===== config.mk =====
export PLATFORM = ihp-sg13g2
export DESIGN_NAME = reg_access_ctrl
export DESIGN_NICKNAME = d
export VERILOG_FILES = /design/src/rtl/reg_access_ctrl.sv
export SDC_FILE = /design/constraint.sdc
export NUM_CORES = 1
export LEC_CHECK = 0
export BUFFER_PORTS_ARGS = -buffer_cell sg13g2_buf_2
export CORE_MARGIN = 30
export CORE_UTILIZATION = 55
export CTS_CLUSTER_DIAMETER = 120
export CTS_CLUSTER_SIZE = 5
export DETAILED_ROUTE_END_ITERATION = 10
export GPL_ROUTABILITY_DRIVEN = 1
export HOLD_SLACK_MARGIN = 0.1
export PLACE_DENSITY_LB_ADDON = 0.25
export SKIP_CTS_REPAIR_TIMING = 1
export SLEW_MARGIN = 20
export SYNTH_ARGS = -nofsm -noshare
export SYNTH_HDL_FRONTEND = slang
export SYNTH_SLANG_ARGS = --single-unit

===== constraint.sdc =====
create_clock -name clk -period 2.8 [get_ports clk]
set_clock_uncertainty 0.2 [all_clocks]
set_input_delay 0.28 -clock clk [delete_from_list [all_inputs] [get_ports clk]]
set_output_delay 0.28 -clock clk [all_outputs]
set_load 0.01 [all_outputs]

===== src/rtl/reg_access_ctrl.sv =====
// reg_access_ctrl: sequences I2C slave byte events into register-block
// pointer loads, auto-incrementing writes and auto-incrementing reads.
// Optional feature macro: REG_RO_PROTECT_EN (drops writes at ptr >= RO_BASE).
module reg_access_ctrl #(
    parameter logic [7:0] RO_BASE = 8'hF0
) (
    input  logic       clk,
    input  logic       rst,
    input  logic       i2c_start,
    input  logic       i2c_rw,
    input  logic       i2c_stop,
    input  logic       rx_valid,
    input  logic [7:0] rx_data,
    input  logic       tx_req,
    output logic       tx_valid,
    output logic [7:0] tx_data,
    output logic       we,
    output logic [7:0] Adr_wr,
    output logic [7:0] DI,
    output logic [7:0] Adr_rd,
    input  logic [7:0] dat_REG,
    output logic       busy,
    output logic       ro_err
);

    typedef enum logic [1:0] {
        IDLE  = 2'd0,
        PTR   = 2'd1,
        WRITE = 2'd2,
        READ  = 2'd3
    } state_t;

    state_t     state;
    logic [7:0] ptr;

    // Data events only act when no START/STOP claims the cycle
    logic ctrl_evt_c;
    logic ld_ok_c;
    logic wr_ok_c;
    logic rd_ok_c;
    logic ro_hit_c;

    assign ctrl_evt_c = i2c_start | i2c_stop;
    assign ld_ok_c    = rx_valid & ~ctrl_evt_c & (state == PTR);
    assign wr_ok_c    = rx_valid & ~ctrl_evt_c & (state == WRITE);
    assign rd_ok_c    = tx_req   & ~ctrl_evt_c & (state == READ);

`ifdef REG_RO_PROTECT_EN
    // Bytes aimed at the read-only window are dropped
    assign ro_hit_c = (ptr >= RO_BASE);
`else
    logic unused_ro_base;
    assign unused_ro_base = ^RO_BASE;
    assign ro_hit_c       = 1'b0;
`endif

    // Read address always tracks the pointer
    assign Adr_rd = ptr;

    // FSM, pointer and all registered outputs
    always_ff @(posedge clk) begin
        if (rst) begin
            state    <= IDLE;
            ptr      <= 8'h00;
            we       <= 1'b0;
            Adr_wr   <= 8'h00;
            DI       <= 8'h00;
            tx_valid <= 1'b0;
            tx_data  <= 8'h00;
            busy     <= 1'b0;
            ro_err   <= 1'b0;
        end else begin
            we       <= 1'b0;
            tx_valid <= 1'b0;
            ro_err   <= 1'b0;

            if (i2c_start) begin
                state <= i2c_rw ? READ : PTR;
                busy  <= 1'b1;
            end else if (i2c_stop) begin
                state <= IDLE;
                busy  <= 1'b0;
            end else if (ld_ok_c) begin
                state <= WRITE;
            end

            if (ld_ok_c) begin
                ptr <= rx_data;
            end

            if (wr_ok_c) begin
                ptr <= ptr + 8'd1;
                if (ro_hit_c) begin
                    ro_err <= 1'b1;
                end else begin
                    we     <= 1'b1;
                    Adr_wr <= ptr;
                    DI     <= rx_data;
                end
            end

            // Every tx_req is answered; only a READ-state request consumes data
            if (tx_req) begin
                tx_valid <= 1'b1;
                tx_data  <= rd_ok_c ? dat_REG : 8'hFF;
            end
            if (rd_ok_c) begin
                ptr <= ptr + 8'd1;
            end
        end
    end

endmodule


=== Word-level counts from Yosys, hierarchy flattened ===
Cells that the tools add are included.

* Logic and storage cells: 34
* Output and inout port bits: 36
* Input bits: 23
* Bits in registers: 37

* $add $sub $neg: 1
* Eq/ne operators: 3
* Mux-type cells: 12
* Bitwise operators: 7
* Reductions and logical operators: 3

{| class="wikitable"
|+ Operators with widths
! operator !! number
|-
| $mux 8 || 4
|-
| $add 8x1->8 const B || 1
|-
| $mux 2 || 4
|-
| $reduce_bool 3->1 || 2
|-
| $and 1x1->1 || 5
|-
| $eq 2x2->1 const B || 2
|-
| $mux 1 || 4
|-
| $eq 2x1->1 const B || 1
|-
| $reduce_bool 2->1 || 1
|-
| $not 1->1 || 1
|-
| $or 1x1->1 || 1
|}

=== Logic depth before layout (Yosys ltp) ===
Gate-level depths: netlist of run 1.

* Depth in word-level cells: 7
* Gate-level depth with buffers: 6
* Gate-level depth less buffers: 5

=== Worst setup path after synthesis of run 1 ===
Ideal clock, no wire load.

* Path type: input -> register
* Start: in i2c_start
* End: reg ptr[7], in the netlist Adr_rd[7]
* Data arrival time: 0.951 ns
* Stages on the path: 6
* Path slack: 1.523 ns
* Setup time: 0.126 ns
* Path buffers: 1
* Data required time: 2.474 ns
* Path through: nor2_2 -> and3_1 -> buf_8 -> and4_2 -> a21o_2 -> a21oi_2

* Word-level cells in the longest chain between the ends: 6
* Elaborated cells between the ends (all ways): 10
* Classes of those cells: mux (2); bitwise (7); reduce/logical (1)

{| class="wikitable"
|+ Ends and longest elaborated chain
! what !! RTL line !! RTL
|-
| from (decl) || 9 || <nowiki>input logic i2c_start,</nowiki>
|-
| $or 1x1->1 (*) || 43 || <nowiki>assign ctrl_evt_c = i2c_start | i2c_stop;</nowiki>
|-
| $not 1->1 (*) || 44, 45, 46 ||
|-
| $and 1x1->1 || 44, 45 ||
|-
| $and 1x1->1 || 45 || <nowiki>assign wr_ok_c = rx_valid & ~ctrl_evt_c & (state == WRITE);</nowiki>
|-
| $mux 8 || 91 || <nowiki>if (wr_ok_c) begin</nowiki>
|-
| $mux 8 || 107 || <nowiki>if (rd_ok_c) begin</nowiki>
|-
| to (signal assigned) || 88 || <nowiki>ptr <= rx_data;</nowiki>
|-
| to (signal assigned) || 92 || <nowiki>ptr <= ptr + 8'd1;</nowiki>
|-
| to (signal assigned) || 108 || <nowiki>ptr <= ptr + 8'd1;</nowiki>
|-
| to (decl) || 34 || <nowiki>logic [7:0] ptr;</nowiki>
|}

Mark *: on every way between the ends. The rest lies on a longest branch, timed or not.
A chain may end at the register's enable or synchronous reset.

=== Worst setup path in the final report of run 1 ===
* Start: in i2c_start
* End: reg state[0]

* Word-level cells in the longest chain between the ends: 5
* Elaborated cells between the ends (all ways): 6
* Classes of those cells: mux (1); bitwise (4); reduce/logical (1)

{| class="wikitable"
|+ Ends and longest elaborated chain
! what !! RTL line !! RTL
|-
| $or 1x1->1 || 43 ||
|-
| $not 1->1 || 44 || <nowiki>assign ld_ok_c = rx_valid & ~ctrl_evt_c & (state == PTR);</nowiki>
|-
| $and 1x1->1 (2 in a row) || 44 ||
|-
| $reduce_bool 3->1 (no source line) || -- ||
|-
| to (signal assigned) || 78 || <nowiki>state <= i2c_rw ? READ : PTR;</nowiki>
|-
| to (decl) || 33 || <nowiki>state_t state;</nowiki>
|}

Parallel ways exist; a longest one is shown, timed or not.

==> metrics, run 1 <==
Synth top area share=0.576; CTS tree=done; cell leakage power=95.4 nW; sw frac=0.151; area leader, netlist=dfrbpq_1; Slew @ Worst Pin=0.409 ns; Routed WL=7460 um; largest net degree at the start of global routing=9; Final Max Tran Viols=0; Synth warnings=1; gr ovfl total=0; worst skew pair latency=0.22 ns; DR vias/cell=5.19; vias in the first global route=1560; antenna violations before repair=0; most common flop cell mapped by yosys=dfrbpq_1; Mapped Avg Cell Area=17.1 um2; DP Wirelength=5660 um; Cell Rows=19; Worst setup SP type=input port; logic gate share of total power=0.071; hold path start=Adr_wr[2]$_SDFFE_PP0P_; Max Clk Rate=0.560 GHz; port buffer count=57; Synth top cells by count=37 x dfrbpq_1, 35 x nand2_1, 24 x nor2_1; reg2reg path depth=5; clock root buffer=buf_4; Worst EP required=2.70 ns; Metal3 WL post-DR=3140 um; Post-Syn Instances=184; FF-to-FF setup slack=1.38 ns; Hold Vio Cnt, Final=0; R2R Path Start=state[1]$_SDFFE_PP0P_; initial DRC count=72; max-fanout violation count=0; num tapcells=0; I/O pin total=59; top cells by area, synth=dfrbpq_1 58%, nand2_1 8.1%, a21oi_1 6.6%, nor2_1 5.5%, nor3_1 2.6%; CTS H-tree lvls=3; nets=331; most frequent cell after synthesis=dfrbpq_1; floorplan core area=5410 um2; Die H=136 um; TritonCTS Buffers=9; Post-Place Setup Slack=1.19 ns; end point of the worst hold path=Adr_wr[2]$_SDFFE_PP0P_; power per cell area=238 nW/um2; clock group share of total power=0.226; Worst setup EP type=flop; initial core utilization=0.582; first-pass GRT wire length=10300 um; GP Congestion=0.527; Remaining DRCs=0; DR vias=1605; CP Class=input port to flop; Max VDD drop=0.00250 V; Routed WL per cell=24.1 um; final antenna-violating net count=0; full die area=18400 um2; Pwr Total=1.05 mW; Layout area overhead=39.3%; max_cap viols=0; FF-to-FF End=state[0]$_SDFFE_PP0P_; status=completed; Setup TNS Final=0 ns; TritonRoute pass-1 iters=4; sequential share of the synthesized area=0.576; fin crit share=0.638; ratio of cells with drive above 1 in the final layout=0.243; CTS max path bufs=2; Hold Path Depth=2; DRT Metal2 WL=4010 um; Max FO, Critical Path=6; sequential power share=0.703; Max-slew headroom=0.837; Synth Register Bits=37; RSZ-0062 raised after global routing=no; Metal4 wire length=312 um; internal power=0.887 mW; Synth cell types=26; Die Wd=136 um; worst hold path class=flop to flop; sw power=0.158 mW; ant diodes=0; final setup margin=1.01 ns; CTS clk-pin slew, worst paths=0.04 ns; Total GRT Usage=0.0522; Final min period=1.79 ns; CTS Sinks=37; Synth Cell Area=3150 um2; Worst EP arrival=1.69 ns; # setup viols final=0
[stage by stage]
stage	cells	hold slack [ns]	cell area (um2)	utilization
after CTS	288	0.0193	4050	0.748
final	309	0.0994	4390	0.811
after global routing	309	0.113	4390	0.811
after detailed placement	276	0.0900	3900	0.720
after floorplan	220	0.103	3410	-
after global placement	276	0.0861	3900	0.720
[layer usage]
metal / share of wire / vias to the layer above / track usage
Metal5: 0 / - / 0
Metal4: 0.042 / 0 / 0.00177
Metal3: 0.42 / 49 / 0.0792
Metal2: 0.54 / 694 / 0.134
Metal1: - / 862 / -
[power by group through the flow]
stage	Clock (mW)	Combinational [mW]	Sequential (mW)
after CTS	0.243	0.0546	0.734
after global routing	0.262	0.0814	0.735
after global placement	0	0.0534	0.742
after floorplan	0	0.0245	0.744
after detailed placement	0	0.0546	0.743
final	0.237	0.0742	0.735
[flip-flops by register name (all words and copies together), names as in the netlist]
| name | count |
|---|---|
| DI | 8 |
| Adr_wr | 8 |
| tx_data | 8 |
| state | 2 |
| tx_valid | 1 |
| we | 1 |
| busy | 1 |
| Adr_rd | 8 |
[cell type report]
type / instances / area, um2
Fill cell: 206 / 1020
Clock buffer: 9 / 131
Sequential cell: 37 / 1810
Multi-Input combinational cell: 126 / 1180
Timing Repair Buffer: 89 / 940
Tie cell: 38 / 276
Clock inverter: 3 / 16.3
Inverter: 7 / 38.1
[cells by family after synthesis]
group | Yosys count | synth area share
AOI/OAI and AO/OA | 33 | 0.105
buffers and inverters | 19 | 0.0467
DFF | 37 | 0.576
muxes | 4 | 0.0230
other | 2 | 0.00461
and+or+nand+nor | 89 | 0.245
[placed cells by master, fill, tap and decap left out, drive strengths merged, types with 5 or more instances in the layout]
cell | netlist | layout
tiehi | 1 | 37
buf | 12 | 77
a21oi | 25 | 25
inv | 7 | 10
nand2 | 35 | 35
a22oi | 6 | 6
dlygate4sd3 | 0 | 21
nand4 | 5 | 5
nor2 | 25 | 25
nor3 | 9 | 9
dfrbpq | 37 | 37
[critical path, stage by stage]
cell	delay [ns]
dlygate4sd3_1	0.36
buf_2	0.10
nor2_2	0.12
nand4_1	0.26
a21oi_1	0.14
nor2_1	0.05
dlygate4sd3_1	0.38
[how the worst max path moves through the flow]
stage / to / startpoint / slack [ns]
after floorplan: Adr_rd[7]$_SDFFE_PP0P_ / i2c_start / 1.52
after global placement: Adr_rd[4]$_SDFFE_PP0P_ / i2c_stop / 1.30
after detailed placement: Adr_rd[4]$_SDFFE_PP0P_ / i2c_stop / 1.19
after CTS: Adr_rd[4]$_SDFFE_PP0P_ / state[1]$_SDFFE_PP0P_ / 1.41
after global routing: state[0]$_SDFFE_PP0P_ / i2c_start / 0.94
final: state[0]$_SDFFE_PP0P_ / i2c_start / 1.01
Power figures use the tool's default switching activity.
==> run 2: changes to the inputs <==
CORE_UTILIZATION = 51   (was 55)
clock period = 1.8 ns   (was 2.8 ns; I/O delays follow)
==> run 2 against run 1 <==
Compared with the run above: wire length grew 3.1%; first-iteration DRC count rose by 2.8%; non-clock buffer count increased by 8; cell area increased by 3.0%; total power rose by 57%; global-route usage hardly changed; critical path depth decreased by 1; worst hold slack is essentially flat; cell count rose by 2.6%; via count up 1.3%; largest power group unchanged.
==> metrics, run 2 (synthesis gave the netlist of run 1 again) <==
Max VDD drop=0.00283 V; CTS max path bufs=2; Remaining DRCs=0; gr ovfl total=0; Worst EP arrival=1.54 ns; power per cell area=363 nW/um2; nets=339; RSZ-0062 raised after global routing=no; max_cap viols=0; vias in the first global route=1546; Metal4 wire length=66 um; first-pass GRT wire length=10900 um; Routed WL=7690 um; fillers=280; final setup margin=0.168 ns; Max FO, Critical Path=1; cell leakage power=114 nW; placed instance count=276; Final min period=1.63 ns; worst hold path class=flop to flop; Routed WL per cell=24.3 um; DR vias=1626; CP dominant cell by count=dlygate4sd3_1; num tapcells=0; Design Area, Final=4520 um2; CTS clk-pin slew, worst paths=0.04 ns; floorplan core area=5910 um2; full die area=19200 um2; DRT Metal2 WL=4560 um; initial core utilization=0.533; port buffer count=57; CTS tree=done; Slowest-stage cell, CP=dlygate4sd3_1; Slew @ Worst Pin=0.408 ns; # setup viols final=0; ratio of cells with drive above 1 in the final layout=0.237; ant diodes=0; Final Max Tran Viols=0; multi-input logic area=1180 um2; Worst setup SP type=input port; CTS H-tree lvls=3; Fin Hold WS=0.0995 ns; final antenna-violating net count=0; worst skew pair latency=0.22 ns; TritonCTS Buffers=9; Worst EP required=1.70 ns; GP Congestion=0.517; DP Wirelength=5870 um; Layout area overhead=43.5%; clock root buffer=buf_4; Total GRT Usage=0.0522; Max-slew headroom=0.837; initial DRC count=74; leading cell type in the layout, fill and taps excluded=buf_2; max-fanout violation count=0; Pwr Total=1.64 mW; CP Class=input port to flop; most frequent cells in the layout=57 x buf_2, 37 x dfrbpq_1, 37 x tiehi, 35 x nand2_1, 29 x dlygate4sd3_1; TritonRoute pass-1 iters=4; Metal3 WL post-DR=3060 um; Finished Layout Cells=317; CTS Sinks=37; I/O pin total=59; DR vias/cell=5.13; fin crit share=0.907; Post-Place Setup Slack=0.432 ns; post-layout util=0.764; Die H=139 um; max incr delay on CP=0.39 ns; largest net degree at the start of global routing=9; Cell Rows=20; CP Cell Sequence=dlygate4sd3_1, buf_2, a22oi_1, dlygate4sd3_1, a21oi_1, dlygate4sd3_1; Max Clk Rate=0.613 GHz; area post-placement=3900 um2; Die Wd=139 um; Hold Vio Cnt, Final=0; status=completed; Worst setup EP type=flop; FF/Latch Area=1810 um2; Setup TNS Final=0 ns; antenna violations before repair=0
run 2: cell types whose count changed in the layout (fill, tap and decap cells not counted), sizes merged:
cell / previous run / this run
dlygate4sd3: 21 / 29
run 2: area by class of cell:
cell class | count | share of cell area
flip-flops and latches | 37 | 0.401
repair buffers | 97 | 0.237
multi-input cells | 126 | 0.260
inverters | 7 | 0.00843
clock inverters | 3 | 0.00361
tie cells | 38 | 0.0610
clock buffers | 9 | 0.0289
run 2: worst max-delay path, delay by kind of cell:
kind | cells | cell delay (ns)
compound gates | 2 | 0.15
buf+inv | 4 | 1.21
run 2: final timing paths:
| path | from | endpoint | slack (ns) | depth (start not counted) |
|---|---|---|---|---|
| hold reg to reg | DI[6]$_SDFFE_PP0P_ | DI[6]$_SDFFE_PP0P_ | 0.1 | 2 |
| setup reg to reg | state[0]$_SDFFE_PP0P_ | Adr_rd[5]$_SDFFE_PP0P_ | 0.18 | 5 |
| setup / recovery | i2c_rw | state[1]$_SDFFE_PP0P_ | 0.17 | 6 |
| hold / removal | DI[6]$_SDFFE_PP0P_ | DI[6]$_SDFFE_PP0P_ | 0.1 | 2 |
run 2: metal layers:
layer   track usage  part of all wire  up-vias
Metal5            0                 0        -
Metal4            0            0.0086        0
Metal1            -                 -      877
Metal3       0.0771              0.40       14
Metal2        0.139              0.59      735
run 2: report_power, final:
part | total [mW] | internal (mW) | switching, mW
combinational | 0.127 | 0.0690 | 0.0578
sequential | 1.14 | 1.13 | 0.0101
clock | 0.371 | 0.188 | 0.183
==> run 3: changes to the inputs <==
CORE_UTILIZATION = 46   (was 51)
SLEW_MARGIN = default   (was 20)
clock period = 1.5 ns   (was 1.8 ns; I/O delays follow)
==> run 3 against run 2 <==
Compared with the run above: combinational power is 20% higher; register-to-register slack worse by 0.10 ns; critical path type unchanged; largest power group unchanged; critical endpoint is now tx_data[3]$_SDFFE_PP0P_; sequential cell count unchanged; wire length is 3.6% higher; non-clock buffer count increased by 4; cell area up 0.24%; worst hold slack about the same; global-route usage shrank 0.089 points; die area increased by 6.1%.
==> metrics, run 3 (synthesis gave the netlist of run 1 again) <==
GP Congestion=0.496; I/O pin total=59; Routed WL per cell=24.8 um; CTS tree=done; Remaining DRCs=0; leading cell type in the layout, fill and taps excluded=buf_2; Final min period=1.43 ns; port buffer count=57; Total GRT Usage=0.0513; post-layout util=0.695; final antenna-violating net count=0; Post-Place Setup Slack=0.187 ns; Setup crit end=tx_data[3]$_SDFFE_PP0P_; Layout area overhead=43.8%; cell leakage power=151 nW; CP delay by family, top=buffers and inverters; DR vias/cell=5.23; FF-to-FF End=tx_data[5]$_SDFFE_PP0P_; FF-to-FF setup slack=0.08 ns; max_cap viols=0; Finished Layout Cells=321; floorplan core area=6520 um2; area post-placement=3940 um2; fin crit share=0.953; num tapcells=0; largest net degree at the start of global routing=9; worst skew pair latency=0.22 ns; DP Wirelength=5990 um; Max-slew headroom=0.893; clock root buffer=buf_4; status=completed; # setup viols final=0; CP Cell Sequence=dlygate4sd3_1, buf_2, buf_1, nor3_1, dlygate4sd3_1; CP dominant cell by count=dlygate4sd3_1; Setup TNS Final=0 ns; reg2reg path depth=5; Buf/Inv on CP=4; initial DRC count=104; Die Wd=143 um; Routed WL=7970 um; most frequent cells in the layout=57 x buf_2, 37 x dfrbpq_1, 37 x tiehi, 35 x nand2_1, 27 x dlygate4sd3_1; TritonCTS Buffers=9; max-fanout violation count=0; power per cell area=435 nW/um2; CP Class=input port to flop; cell depth of the worst setup path=5; placed instance count=282; Worst setup EP type=flop; CTS max path bufs=2; full die area=20400 um2; TritonRoute pass-1 iters=4; CTS Sinks=37; Max FO, Critical Path=8; Hold Vio Cnt, Final=0; Die H=143 um; CTS clk-pin slew, worst paths=0.04 ns; RSZ-0062 raised after global routing=no; ratio of cells with drive above 1 in the final layout=0.234; antenna violations before repair=0; final setup margin=0.0707 ns; ant diodes=0; first-pass GRT wire length=11000 um; max incr delay on CP=0.41 ns; vias in the first global route=1618; Cell Rows=21; worst setup path start=rst; Final Max Tran Viols=0; Pwr Total=1.97 mW; worst hold path class=flop to flop; initial core utilization=0.483; Worst EP required=1.40 ns; Max VDD drop=0.00280 V; Design Area, Final=4530 um2; Slowest-stage cell, CP=dlygate4sd3_1; gr ovfl total=0; nets=343; CTS H-tree lvls=3; DR vias=1678; Fin Hold WS=0.0994 ns; R2R Path Start=state[1]$_SDFFE_PP0P_; Worst EP arrival=1.33 ns; Slew @ Worst Pin=0.269 ns; Max Clk Rate=0.700 GHz; Worst setup SP type=input port
run 3: changes by cell type in the layout (fill, tap and decap cells not counted), sizes merged:
cell / change
dlygate4sd3: -2
buf: +6
run 3: per-layer routing:
| metal | vias to the layer above | global-route usage | routed length [um] |
|---|---|---|---|
| Metal1 | 888 | - | - |
| Metal2 | 743 | 0.143 | 4670 |
| Metal3 | 47 | 0.0706 | 3010 |
| Metal4 | 0 | 0 | 281 |
| Metal5 | - | 0 | 0 |
run 3: cell type report:
| cell class | instances | area, um2 |
|---|---|---|
| fill | 320 | 1980 |
| clock buffer | 9 | 131 |
| timing repair buffer | 101 | 1080 |
| tie | 38 | 276 |
| multi-input combinational | 126 | 1180 |
| sequential | 37 | 1810 |
| inverter | 7 | 38.1 |
| clock inverter | 3 | 16.3 |
run 3: worst register-to-register path, stage delays in order, from the launching register on:
cell	delay, ns
dfrbpq_1	0.26
nand4_1	0.13
buf_1	0.16
nor2_1	0.10
nor3_1	0.06
dlygate4sd3_1	0.39
run 3: worst min-delay path by stage:
stage	end	from	slack (ns)	cells past startpoint
floorplan	busy$_SDFFE_PP0P_	i2c_start	0.04	2
global placement	DI[2]$_SDFFE_PP0P_	DI[2]$_SDFFE_PP0P_	0.09	2
detailed placement	busy$_SDFFE_PP0P_	rst	0.09	2
CTS	busy$_SDFFE_PP0P_	rst	-0.16	2
global route	tx_data[2]$_SDFFE_PP0P_	tx_data[2]$_SDFFE_PP0P_	0.12	2
finish	Adr_wr[1]$_SDFFE_PP0P_	Adr_wr[1]$_SDFFE_PP0P_	0.1	2
run 3: power breakdown:
group          switching (mW)  internal [mW]
Clock                   0.222          0.226
Sequential             0.0117           1.36
Combinational          0.0712         0.0816
Total                   0.305           1.67
